**config.mk**
```make
export PLATFORM = asap7
export DESIGN_NAME = key_click_classifier
export DESIGN_NICKNAME = d
export VERILOG_FILES = /design/src/rtl/key_pkg.sv /design/src/rtl/key_release_det.sv /design/src/rtl/key_click_classifier.sv
export SDC_FILE = /design/constraint.sdc
export NUM_CORES = 1
export LEC_CHECK = 0
export ABC_AREA = 1
export ABC_CLOCK_PERIOD_IN_PS = 390
export BUFFER_PORTS_ARGS = -buffer_cell BUFx4_ASAP7_75t_R
export CAP_MARGIN = 20
export CORE_MARGIN = 2.5
export CORE_UTILIZATION = 44
export CORNER = TC
export DETAILED_ROUTE_END_ITERATION = 12
export GPL_ROUTABILITY_DRIVEN = 0
export SLEW_MARGIN = 20
export SYNTH_ARGS = -nofsm -noshare
export SYNTH_HDL_FRONTEND = slang
export SYNTH_HIERARCHICAL = 1
export SYNTH_MINIMUM_KEEP_SIZE = 0
export SYNTH_SLANG_ARGS = --single-unit
```
**constraint.sdc**
```tcl
# times in ps, capacitances in fF
create_clock -name clk_50 -period 390 [get_ports clk_50]
set_input_delay 78 -clock clk_50 [delete_from_list [all_inputs] [get_ports clk_50]]
set_output_delay 78 -clock clk_50 [all_outputs]
set_load 2 [all_outputs]
```
**src/rtl/key_pkg.sv**
```systemverilog
// Shared state encoding and default timing constants for the key click classifier.
package key_pkg;

  localparam int unsigned TIMER_W = 26;

  localparam logic [25:0] LONG_MAX = 26'd49_999_999;
  localparam logic [23:0] GAP_MAX  = 24'd14_999_999;
  localparam logic [19:0] REL_MAX  = 20'd999_999;

  typedef enum logic [2:0] {
    IDLE     = 3'd0,
    HOLD1    = 3'd1,
    GAP      = 3'd2,
    HOLD2    = 3'd3,
    WAIT_REL = 3'd4
  } state_e;

endpackage

```
**src/rtl/key_release_det.sv**
```systemverilog
// Synchronises the raw active-low key line and flags a release once it has stayed high
// for REL_MAX cycles.
module key_release_det #(
  parameter logic [19:0] REL_MAX = key_pkg::REL_MAX
) (
  input  logic clk_50,
  input  logic rst,
  input  logic key_in,
  output logic rel_pulse
);

  logic        sync1_q, sync2_q;
  logic [19:0] cnt_q, cnt_d;

  always_ff @(posedge clk_50) begin
    if (rst) begin
      sync1_q <= 1'b0;
      sync2_q <= 1'b0;
      cnt_q   <= '0;
    end else begin
      sync1_q <= key_in;
      sync2_q <= sync1_q;
      cnt_q   <= cnt_d;
    end
  end

  // Saturating at REL_MAX means the pulse fires once per release, never repeatedly.
  always_comb begin
    cnt_d = cnt_q;
    if (!sync2_q) begin
      cnt_d = '0;
    end else if (cnt_q < REL_MAX) begin
      cnt_d = cnt_q + 20'd1;
    end
  end

  assign rel_pulse = (cnt_q == (REL_MAX - 20'd1));

endmodule

```
**src/rtl/key_click_classifier.sv**
```systemverilog
// Classifies debounced key gestures into single click, double click or long press,
// emitting one registered pulse per gesture.
module key_click_classifier #(
  parameter logic [25:0] LONG_MAX = key_pkg::LONG_MAX,
  parameter logic [23:0] GAP_MAX  = key_pkg::GAP_MAX,
  parameter logic [19:0] REL_MAX  = key_pkg::REL_MAX
) (
  input  logic clk_50,
  input  logic rst,
  input  logic key_flag,
  input  logic key_in,
  output logic single_click,
  output logic double_click,
  output logic long_press,
  output logic busy
);

  import key_pkg::*;

  state_e               state_q, state_d;
  logic [TIMER_W-1:0]   timer_q, timer_d;
  logic                 single_q, single_d;
  logic                 double_q, double_d;
  logic                 long_q, long_d;
  logic                 rel_pulse;
  logic                 long_hit, gap_hit;

  key_release_det #(
    .REL_MAX (REL_MAX)
  ) u_release_det (
    .clk_50    (clk_50),
    .rst       (rst),
    .key_in    (key_in),
    .rel_pulse (rel_pulse)
  );

  assign long_hit = (timer_q == LONG_MAX);
  assign gap_hit  = (timer_q == {2'b00, GAP_MAX});

  always_comb begin
    state_d  = state_q;
    single_d = 1'b0;
    double_d = 1'b0;
    long_d   = 1'b0;
    unique case (state_q)
      IDLE: begin
        if (key_flag) state_d = HOLD1;
      end
      HOLD1: begin
        // Long press takes priority over a release landing on the same cycle.
        if (long_hit) begin
          long_d  = 1'b1;
          state_d = WAIT_REL;
        end else if (rel_pulse) begin
          state_d = GAP;
        end
      end
      GAP: begin
        // A second press on the timeout cycle still forms a double click.
        if (key_flag) begin
          state_d = HOLD2;
        end else if (gap_hit) begin
          single_d = 1'b1;
          state_d  = IDLE;
        end
      end
      HOLD2: begin
        if (rel_pulse) begin
          double_d = 1'b1;
          state_d  = IDLE;
        end
      end
      WAIT_REL: begin
        if (rel_pulse) state_d = IDLE;
      end
      default: state_d = IDLE;
    endcase
  end

  always_comb begin
    timer_d = timer_q + TIMER_W'(1);
    if (state_d != state_q) timer_d = '0;
  end

  always_ff @(posedge clk_50) begin
    if (rst) begin
      state_q  <= IDLE;
      timer_q  <= '0;
      single_q <= 1'b0;
      double_q <= 1'b0;
      long_q   <= 1'b0;
    end else begin
      state_q  <= state_d;
      timer_q  <= timer_d;
      single_q <= single_d;
      double_q <= double_d;
      long_q   <= long_d;
    end
  end

  assign single_click = single_q;
  assign double_click = double_q;
  assign long_press   = long_q;
  assign busy         = (state_q != IDLE);

endmodule
```
==> impl_metrics.toml, run 1 <==
[run_status]
status = "finished clean"

[power]
p_per_area_nw_per_um2 = 4200
power_mw = 0.266
irDropWorstVdd_v = 0.00188
p_leak_nw = 53.4

[critical_path]
rr_worst_depth = 13
critPathLaunchType = "flip-flop"
r2r-end = "timer_q[7]$_SDFF_PP0_"
r2r_setup_slack_ps = 16
cp_max_fo = 17
crit_arrival_ps = 432
reg2reg_from = "u_release_det/cnt_q[9]$_SDFFE_PP0N_"
worstSetupPathType = "reg -> reg"
cpMaxStageDelayCell = "DFFHQNx1"
critPathMaxStageDelay_ps = 74
crit_end = "timer_q[7]$_SDFF_PP0_"
worstPathCellList = "INVx4 -> NAND2x1 -> NOR2x2 -> NAND2x2 -> NOR2x1 -> AND4x2 -> INVx1 -> OA211x2 -> OAI21x1 -> NOR2x1 -> NAND2x2 -> BUFx10 -> NOR3x2"
path_depth = 13
path_buf_inv = 3
cp-end-kind = "flip-flop"
cp.required_ps = 448
startpoint = "u_release_det/cnt_q[9]$_SDFFE_PP0N_"
critical_path.top_delay_family = "simple AND/OR/NAND/NOR gates"

[logic_synthesis]
synth_ff_type = "DFFHQNx1"
async_flop_share = 0
ys_seq_area_frac = 0.261
ys_types = 33
ys_warn_count = 33
netlist_area_um2 = 60.3
syn_nets = 435
ys_ff_latch = 54
syn_avg_cell_area_um2 = 0.140
synthCells = 431

[timing]
fin_crit_sh = 0.960
tns_ps = 0
finalSetupViolations = 0
hold_viol = 0
fmax_ghz = 2.67
rsz0062_at_grt = "false"
worst-slew-pin-transition_ps = 139
period_minus_slack_ps = 374
timing.final.max_slew_violations = 0
skew_ps = 4.18
relSlewSlack = 0.565

[clock_tree]
insertion_delay_ps = 62
clk_pin_slew_ps = 32
cts_tree = "built"
cts_hold_buf = 0
clockBufferDepth = 2
cts-htree-levels = 2
clockRootBuffer = "BUFx4"
cts.sink_count = 54
cts_made_buffers = 5

[cells_and_area]
final_nets = 448
drive_gt1_frac = 0.315
syn2layout_area_growth_pct = 4.98
insertedDiodeCount = 0

[die]
placementRows = 42
fp.dieW_um = 16.7
core_um2 = 132
start_util = 0.456
die-area_um2 = 279
pin_count = 8
fp.dieH_um = 16.7

[route]
wl_per_cell_um = 1.68
m2_length_um = 373
route.vias.total = 3231
via_per_inst = 6.11
drtIter0Drc = 19
wl_m3_um = 466
drc_errors = 0
drtPass1Iterations = 4
routed_wl_um = 887
wl_m4_um = 30
antenna_left = 0

[grt]
first_global_vias = 3196
grt_overflow = 0
grt_max_degree = 27
grt_pass1_wl_mm = 1.49
grtUsageTotal = 0.0407

[worst_hold_path]
hold_class = "in -> reg"
hold_start = "rst"

[placement]
dpl.hpwl_um = 682
io_buffers = 7

[run]
maxCapViolCount = 0
[report_power, final]
part           switching [mW]  leakage (nW)  internal, mW  total (mW)
clock network          0.0571         0.878        0.0273      0.0845
registers             0.00168          11.9         0.164       0.165
logic                  0.0111          40.6       0.00501      0.0161
[flip-flops by register name (all words and copies together), names as in the netlist]
signal / count
u_release_det/cnt_q: 20
double_click: 1
u_release_det/sync2_q: 1
single_click: 1
state_q: 3
u_release_det/sync1_q: 1
timer_q: 26
long_press: 1
[layer usage]
layer  global-route usage  part of all wire  up-vias
M2                 0.0871              0.42     1766
M7                      0                 0        -
M3                 0.0871              0.53       67
M6                      0                 0        0
M5                 0.0108             0.019        0
M1                      -                 -     1381
M4                 0.0106             0.034       17
[Yosys cell counts (2+ instances only)]
master,number,area (µm²)
AND3x1,15,1.31
NOR3x2,23,6.71
XNOR2x2,9,1.44
NAND2x1,46,4.02
INVx1,48,2.10
AO21x1,3,0.262
OA21x2,2,0.204
INVx4,2,0.175
OAI21x1,25,2.92
XOR2x2,27,4.33
AOI21x1,29,3.38
BUFx12f,6,1.57
NOR2x1,51,4.46
NOR3x1,16,2.57
DFFHQNx1,54,15.7
BUFx2,3,0.219
BUFx3,2,0.175
BUFx6f,3,0.437
NAND2x2,21,3.06
OR2x2,2,0.175
AND4x1,7,0.714
NAND3x1,9,1.44
AND2x2,11,0.962
INVx2,3,0.175
OA211x2,2,0.233
NOR2x2,5,0.729
[metrics by stage]
step / std cells / area [µm²] / utilization / hold slack, ps / setup slack, ps
after floorplan: 431 / 60.3 / - / 47.7 / 20.8
after global placement: 518 / 62.3 / 0.471 / 48.8 / 15.3
after detailed placement: 518 / 62.3 / 0.471 / 49.6 / 11.8
after CTS: 526 / 63.0 / 0.476 / 28.4 / 7.69
after global routing: 529 / 63.3 / 0.479 / 27.6 / 8.89
final: 529 / 63.3 / 0.479 / 31.1 / 15.6
[cell type report]
| cell class | instances | area [µm²] |
|---|---|---|
| fillers | 674 | 68.9 |
| multi-input cells | 308 | 39.6 |
| flip-flops and latches | 54 | 15.8 |
| inverters | 55 | 2.62 |
| well taps | 84 | 2.45 |
| repair buffers | 20 | 2.17 |
| clock buffers | 5 | 0.510 |
| clock inverters | 3 | 0.248 |
[layout by cell type (no fill, tap or decap)]
| cell | netlist | routed |
|---|---|---|
| OR3x1 | 1 | 1 |
| OAI21x1 | 25 | 25 |
| BUFx10 | 0 | 2 |
| AND2x2 | 11 | 11 |
| NOR2x2 | 5 | 5 |
| AND5x1 | 1 | 1 |
| INVx1 | 48 | 48 |
| OA21x2 | 2 | 2 |
| NOR2x1 | 51 | 51 |
| NOR3x1 | 16 | 16 |
| AND2x4 | 1 | 1 |
| AND4x1 | 7 | 6 |
| OR4x1 | 1 | 1 |
| OA211x2 | 2 | 2 |
| NOR3x2 | 23 | 23 |
| AOI211x1 | 1 | 1 |
| DFFHQNx1 | 54 | 53 |
| XNOR2x2 | 9 | 9 |
| INVx4 | 2 | 2 |
| INVx2 | 3 | 3 |
| INVx3 | 1 | 3 |
| AOI21x1 | 29 | 29 |
| AO21x1 | 3 | 3 |
| BUFx3 | 2 | 9 |
| OR2x2 | 2 | 2 |
| INVx5 | 1 | 2 |
| AND3x1 | 15 | 15 |
| NAND3x1 | 9 | 9 |
| BUFx4 | 0 | 12 |
| BUFx4f | 0 | 1 |
| NAND2x1 | 46 | 46 |
| DFFHQNx2 | 0 | 1 |
| NAND2x2 | 21 | 21 |
| AND4x2 | 0 | 1 |
| XOR2x2 | 27 | 27 |
| BUFx6f | 3 | 1 |
[worst min-delay path by stage]
stage	slack, ps	endpoint	cells past startpoint
floorplan	48	u_release_det/sync2_q$_SDFF_PP0_	1
global placement	49	u_release_det/sync2_q$_SDFF_PP0_	1
detailed placement	50	u_release_det/sync2_q$_SDFF_PP0_	1
CTS	28	state_q[0]$_SDFF_PP0_	2
global route	28	state_q[0]$_SDFF_PP0_	2
finish	31	state_q[0]$_SDFF_PP0_	2
[kinds of logic after synthesis]
kind of cell	count (synthesis)	synth area share
XOR/XNOR	36	0.0957
AO/OA/AOI/OAI	62	0.119
buffers and inverters	69	0.0834
AND/OR/NAND/NOR	210	0.441
flip-flops	54	0.261
[what timing repair did]
action / CTS / global route
setup endpoints to repair: 0 / 10
setup buffers: 0 / 3
resized for setup: 0 / 3
Power figures use the tool's default switching activity.
==> run 2, diff against run 1 <==
Settings changed: GPL_TIMING_DRIVEN from default to 0.
==> run 2 against run 1 <==
Effect of this change: sequential cell count did not move; first-iteration DRC count rose by 150%; clock power rose by 14%; global-route usage rose by 0.23 points; register-to-register slack got worse by 2 ps; cell count rose by 2.3%; worst setup slack got worse by 1.5 ps; critical endpoint is now timer_q[14]$_SDFF_PP0_; largest power group unchanged.
==> impl_metrics.toml, run 2 (same netlist as run 1, synthesis figures left out) <==
[clock_tree]
cts.sink_count = 54
insertion_delay_ps = 62
clk_pin_slew_ps = 31
cts-htree-levels = 2
clockBufferDepth = 2
cts_hold_buf = 0
cts_made_buffers = 5
cts_tree = "built"
clockRootBuffer = "BUFx4"

[grt]
first_global_vias = 3355
grt_overflow = 0
grt_max_degree = 16
grtUsageTotal = 0.0430
grt_pass1_wl_mm = 1.58

[critical_path]
reg2reg_from = "u_release_det/cnt_q[9]$_SDFFE_PP0N_"
r2r_setup_slack_ps = 14
cp.required_ps = 447
rr_worst_depth = 13
cp-end-kind = "flip-flop"
cp_max_fo = 10
critPathLaunchType = "flip-flop"
worstPathCellList = "INVx4 -> NAND2x1 -> NOR2x2 -> NAND2x2 -> NOR2x1 -> AND4x1 -> INVx1 -> OA211x2 -> OAI21x1 -> NOR2x1 -> NAND2x2 -> BUFx12f -> NOR3x2"
worstSetupPathType = "reg -> reg"
crit_arrival_ps = 433
startpoint = "u_release_det/cnt_q[9]$_SDFFE_PP0N_"
cpMaxStageDelayCell = "DFFHQNx1"
critPathMaxStageDelay_ps = 68
r2r-end = "timer_q[14]$_SDFF_PP0_"

[cells_and_area]
reg_top3 = "timer_q: 26 flops, u_release_det/cnt_q: 20 flops, state_q: 3 flops"
syn2layout_area_growth_pct = 8.36
utilization = 0.494
regMostFlops = "timer_q"
final_area_um2 = 65.4
final_nets = 460
final_cell_mix = "DFFHQNx1, NOR2x1, INVx1, NAND2x1, AOI21x1"
nFillCells = 722
insertedDiodeCount = 0
drive_gt1_frac = 0.330
largest_register_ffs = 26
final_common_cell = "DFFHQNx1"

[die]
pin_count = 8
fp.dieH_um = 16.7
placementRows = 42
core_um2 = 132
fp.dieW_um = 16.7
die-area_um2 = 279
start_util = 0.456

[placement]
pre_cts_slack_ps = -5.70
io_buffers = 7
dpl.hpwl_um = 714
place_area_um2 = 63.5

[power]
p_leak_nw = 58.4
irDropWorstVdd_v = 0.00155
p_per_area_nw_per_um2 = 4280

[timing]
rsz0062_at_grt = "false"
period_minus_slack_ps = 376
timing.final.max_slew_violations = 0
timing.hold.ws_ps = 30.7
skew_ps = 4.87
hold_viol = 0
tns_ps = 0
relSlewSlack = 0.780
worst-slew-pin-transition_ps = 70.4
fin_crit_sh = 0.964
finalSetupViolations = 0
fmax_ghz = 2.66
finalWorstSetupSlack_ps = 14.1

[worst_hold_path]
hold_start = "rst"
whs_endpoint = "state_q[0]$_SDFF_PP0_"
holdPathStages = 2
hold_class = "in -> reg"

[run]
maxCapViolCount = 0

[route]
via_per_inst = 6.03
drtPass1Iterations = 2
wl_m4_um = 28
wl_per_cell_um = 1.70
antenna_left = 0
m2_length_um = 358
wl_m3_um = 519
routed_wl_um = 922
route.vias.total = 3260
drtIter0Drc = 47
drc_errors = 0

[run_status]
status = "finished clean"
==> run 2: cell count changes in the layout (fill, tap and decap cells not counted) <==
cell and change:
AND4x1 +1, AND4x2 -1, BUFx10 -1, BUFx12f +6, BUFx2 +4, BUFx3 +4, BUFx6f +2, INVx3 -2
INVx5 -1
==> run 2: where the power goes <==
part	switching, mW	leakage, nW	internal, mW
clock network	0.0548	1.11	0.0413
logic	0.0116	45.4	0.00708
registers	0.00162	11.9	0.164
total	0.0680	58.4	0.212
==> run 2: routing by layer <==
layer	GRT usage	share of wire
M7	0	0
M6	0	0
M5	0.0121	0.017
M4	0.0103	0.030
M3	0.0986	0.56
M2	0.0847	0.39
==> run 2: worst max-delay path by stage <==
stage | end | slack (ps)
finish | timer_q[14]$_SDFF_PP0_ | 14
CTS | timer_q[14]$_SDFF_PP0_ | 3
global route | timer_q[15]$_SDFF_PP0_ | 0.5
global placement | timer_q[13]$_SDFF_PP0_ | -2
floorplan | timer_q[20]$_SDFF_PP0_ | 21
detailed placement | timer_q[14]$_SDFF_PP0_ | -6
==> run 2: critical path: cells and delay by family (launching register included) <==
| family | cells | cell delay [ps] |
|---|---|---|
| AND/OR/NAND/NOR | 8 | 165 |
| buffers and inverters | 3 | 80 |
| flip-flops | 1 | 68 |
| AO/OA/AOI/OAI | 2 | 49 |
==> run 2: per-stage QoR <==
| stage | power (mW) | instances |
|---|---|---|
| 2_1_floorplan | 0.187 | 431 |
| 4_1_cts | 0.282 | 536 |
| 6_report | 0.280 | 541 |
| 3_5_place_dp | 0.190 | 522 |
| 5_1_grt | 0.289 | 541 |
| 3_3_place_gp | 0.190 | 522 |
==> run 2: timing repair <==
| item | in CTS | in global routing |
|---|---|---|
| endpoints found under the setup margin | 20 | 20 |
| endpoints found under the hold margin | 0 | 0 |
| setup buffers | 6 | 5 |
| pin swaps | 1 | 1 |
| resized for setup | 1 | 0 |
==> run 2: final cells by class <==
cell class | instances | area, µm² | share of cell area
Sequential cell | 54 | 15.8 | 0.241
Multi-Input combinational cell | 308 | 39.6 | 0.605
Timing Repair Buffer | 18 | 1.68 | 0.0256
Buffer | 14 | 2.41 | 0.0368
Tap cell | 84 | 2.45 | 0.0375
Inverter | 55 | 2.62 | 0.0401
Clock buffer | 8 | 0.904 | 0.0138
==> run 3, diff against run 2 <==
Settings changed: ABC_CLOCK_PERIOD_IN_PS 390 to 380.
Clock period 390 ps to 380 ps, I/O delays scaled along.
==> run 3 against run 2 <==
Effect of this change: clock skew hardly changed; register-to-register slack about the same; combinational power grew 3%; hold slack worse by 2.0 ps; fmax grew 2.3%; first-iteration DRC count is the same; critical endpoint unchanged.
==> impl_metrics.toml, run 3 (same netlist as run 1, synthesis figures left out) <==
[placement]
io_buffers = 7
dpl.hpwl_um = 714
place_area_um2 = 63.5

[die]
fp.dieH_um = 16.7
fp.dieW_um = 16.7
placementRows = 42
pin_count = 8
core_um2 = 132
start_util = 0.456
die-area_um2 = 279

[route]
drtIter0Drc = 47
antenna_left = 0
drc_errors = 0
wl_per_cell_um = 1.71
via_per_inst = 6.04
drtPass1Iterations = 2
m2_length_um = 359
wl_m3_um = 519
wl_m4_um = 27
routed_wl_um = 923
route.vias.total = 3265

[clock_tree]
clockBufferDepth = 2
cts-htree-levels = 2
insertion_delay_ps = 62
cts.sink_count = 54
cts_tree = "built"
cts_made_buffers = 5
clk_pin_slew_ps = 31
clockRootBuffer = "BUFx4"
cts_hold_buf = 0

[critical_path]
cp.required_ps = 437
r2r_setup_slack_ps = 13
critPathMaxStageDelay_ps = 68
rr_worst_depth = 13
critical_path.top_delay_family = "simple AND/OR/NAND/NOR gates"
worstPathCellList = "INVx4 -> NAND2x1 -> NOR2x2 -> NAND2x2 -> NOR2x1 -> AND4x2 -> INVx1 -> OA211x2 -> OAI21x1 -> NOR2x1 -> NAND2x2 -> BUFx12f -> NOR3x2"
worstSetupPathType = "reg -> reg"
reg2reg_from = "u_release_det/cnt_q[9]$_SDFFE_PP0N_"
crit_arrival_ps = 424
cp_max_fo = 10
path_buf_inv = 3
cp-end-kind = "flip-flop"
critPathLaunchType = "flip-flop"
cpMaxStageDelayCell = "DFFHQNx1"
r2r-end = "timer_q[14]$_SDFF_PP0_"

[timing]
worst-slew-pin-transition_ps = 70.4
finalSetupViolations = 0
fmax_ghz = 2.72
period_minus_slack_ps = 367
tns_ps = 0
hold_viol = 0
rsz0062_at_grt = "false"
timing.final.max_slew_violations = 0
fin_crit_sh = 0.967
skew_ps = 4.87
relSlewSlack = 0.780

[cells_and_area]
final_common_cell = "DFFHQNx1"
final_cell_mix = "DFFHQNx1, NOR2x1, INVx1, NAND2x1, AOI21x1"
final_area_um2 = 65.4
syn2layout_area_growth_pct = 8.39
insertedDiodeCount = 0
final_nets = 460
regMostFlops = "timer_q"
reg_top3 = "timer_q: 26 flops, u_release_det/cnt_q: 20 flops, state_q: 3 flops"
nFillCells = 722
drive_gt1_frac = 0.333
largest_register_ffs = 26

[power]
p_comb_frac = 0.067
p_per_area_nw_per_um2 = 4400
clkPwrFrac = 0.343
irDropWorstVdd_v = 0.00159
power_mw = 0.287
seq_power_share = 0.590
netSwitchingPower_mw = 0.0698
intPower_mw = 0.218
p_leak_nw = 58.5
netSwitchingFraction = 0.243

[grt]
first_global_vias = 3360
grt_overflow = 0
grt_max_degree = 16
grtUsageTotal = 0.0431
grt_pass1_wl_mm = 1.58

[run]
maxCapViolCount = 0

[worst_hold_path]
hold_start = "rst"
holdPathStages = 2
whs_endpoint = "state_q[0]$_SDFF_PP0_"
hold_class = "in -> reg"

[run_status]
status = "finished clean"
==> run 3: changes by cell type in the layout (fill, tap and decap cells not counted) <==
| cell | delta |
|---|---|
| AND4x1 | -1 |
| AND4x2 | +1 |
==> run 3: layer usage <==
metal / vias up / share of wire / GRT usage
M5: 0 / 0.017 / 0.0121
M2: 1802 / 0.39 / 0.0848
M1: 1399 / - / -
M6: 0 / 0 / 0
M7: - / 0 / 0
M4: 14 / 0.029 / 0.0103
M3: 50 / 0.56 / 0.0987
==> run 3: per-stage QoR <==
stage               cells  hold WS [ps]  setup slack [ps]  utilization
finish                541          28.7              12.6        0.494
CTS                   537          26.6              7.48        0.492
global route          541          25.3             0.583        0.494
global placement      522          49.1             -12.3        0.480
floorplan             431          47.7              10.8            -
detailed placement    522          50.5             -15.7        0.480
==> run 3: what timing repair did <==
action	4_1_cts	5_1_grt
setup buffers	7	4
setup endpoints to repair	20	18
resized for setup	2	0
pin swaps	1	1
==> run 3: cell type report <==
class                           instances  area (µm²)  area share
Inverter                               55        2.62      0.0401
Sequential cell                        54        15.8       0.241
Timing Repair Buffer                   18        1.68      0.0256
Clock buffer                            8       0.904      0.0138
Buffer                                 14        2.41      0.0368
Tap cell                               84        2.45      0.0375
Multi-Input combinational cell        308        39.6       0.605
==> run 3: power by group through the flow <==
stage	Sequential, mW	Combinational, mW	Clock (mW)
2_1_floorplan	0.177	0.0152	0
3_3_place_gp	0.177	0.0180	0
3_5_place_dp	0.177	0.0181	0
4_1_cts	0.170	0.0185	0.101
5_1_grt	0.170	0.0202	0.107
6_report	0.170	0.0192	0.0987
==> run 3: how the worst max path moves through the flow <==
stage | startpoint | end | slack, ps | cells after the start
after floorplan | u_release_det/cnt_q[14]$_SDFFE_PP0N_ | timer_q[20]$_SDFF_PP0_ | 11 | 13
after global placement | u_release_det/cnt_q[14]$_SDFFE_PP0N_ | timer_q[13]$_SDFF_PP0_ | -12 | 13
after detailed placement | u_release_det/cnt_q[14]$_SDFFE_PP0N_ | timer_q[14]$_SDFF_PP0_ | -16 | 13
after CTS | u_release_det/cnt_q[9]$_SDFFE_PP0N_ | timer_q[14]$_SDFF_PP0_ | 7 | 13
after global routing | u_release_det/cnt_q[9]$_SDFFE_PP0N_ | timer_q[15]$_SDFF_PP0_ | 0.6 | 13
final | u_release_det/cnt_q[9]$_SDFFE_PP0N_ | timer_q[14]$_SDFF_PP0_ | 13 | 13
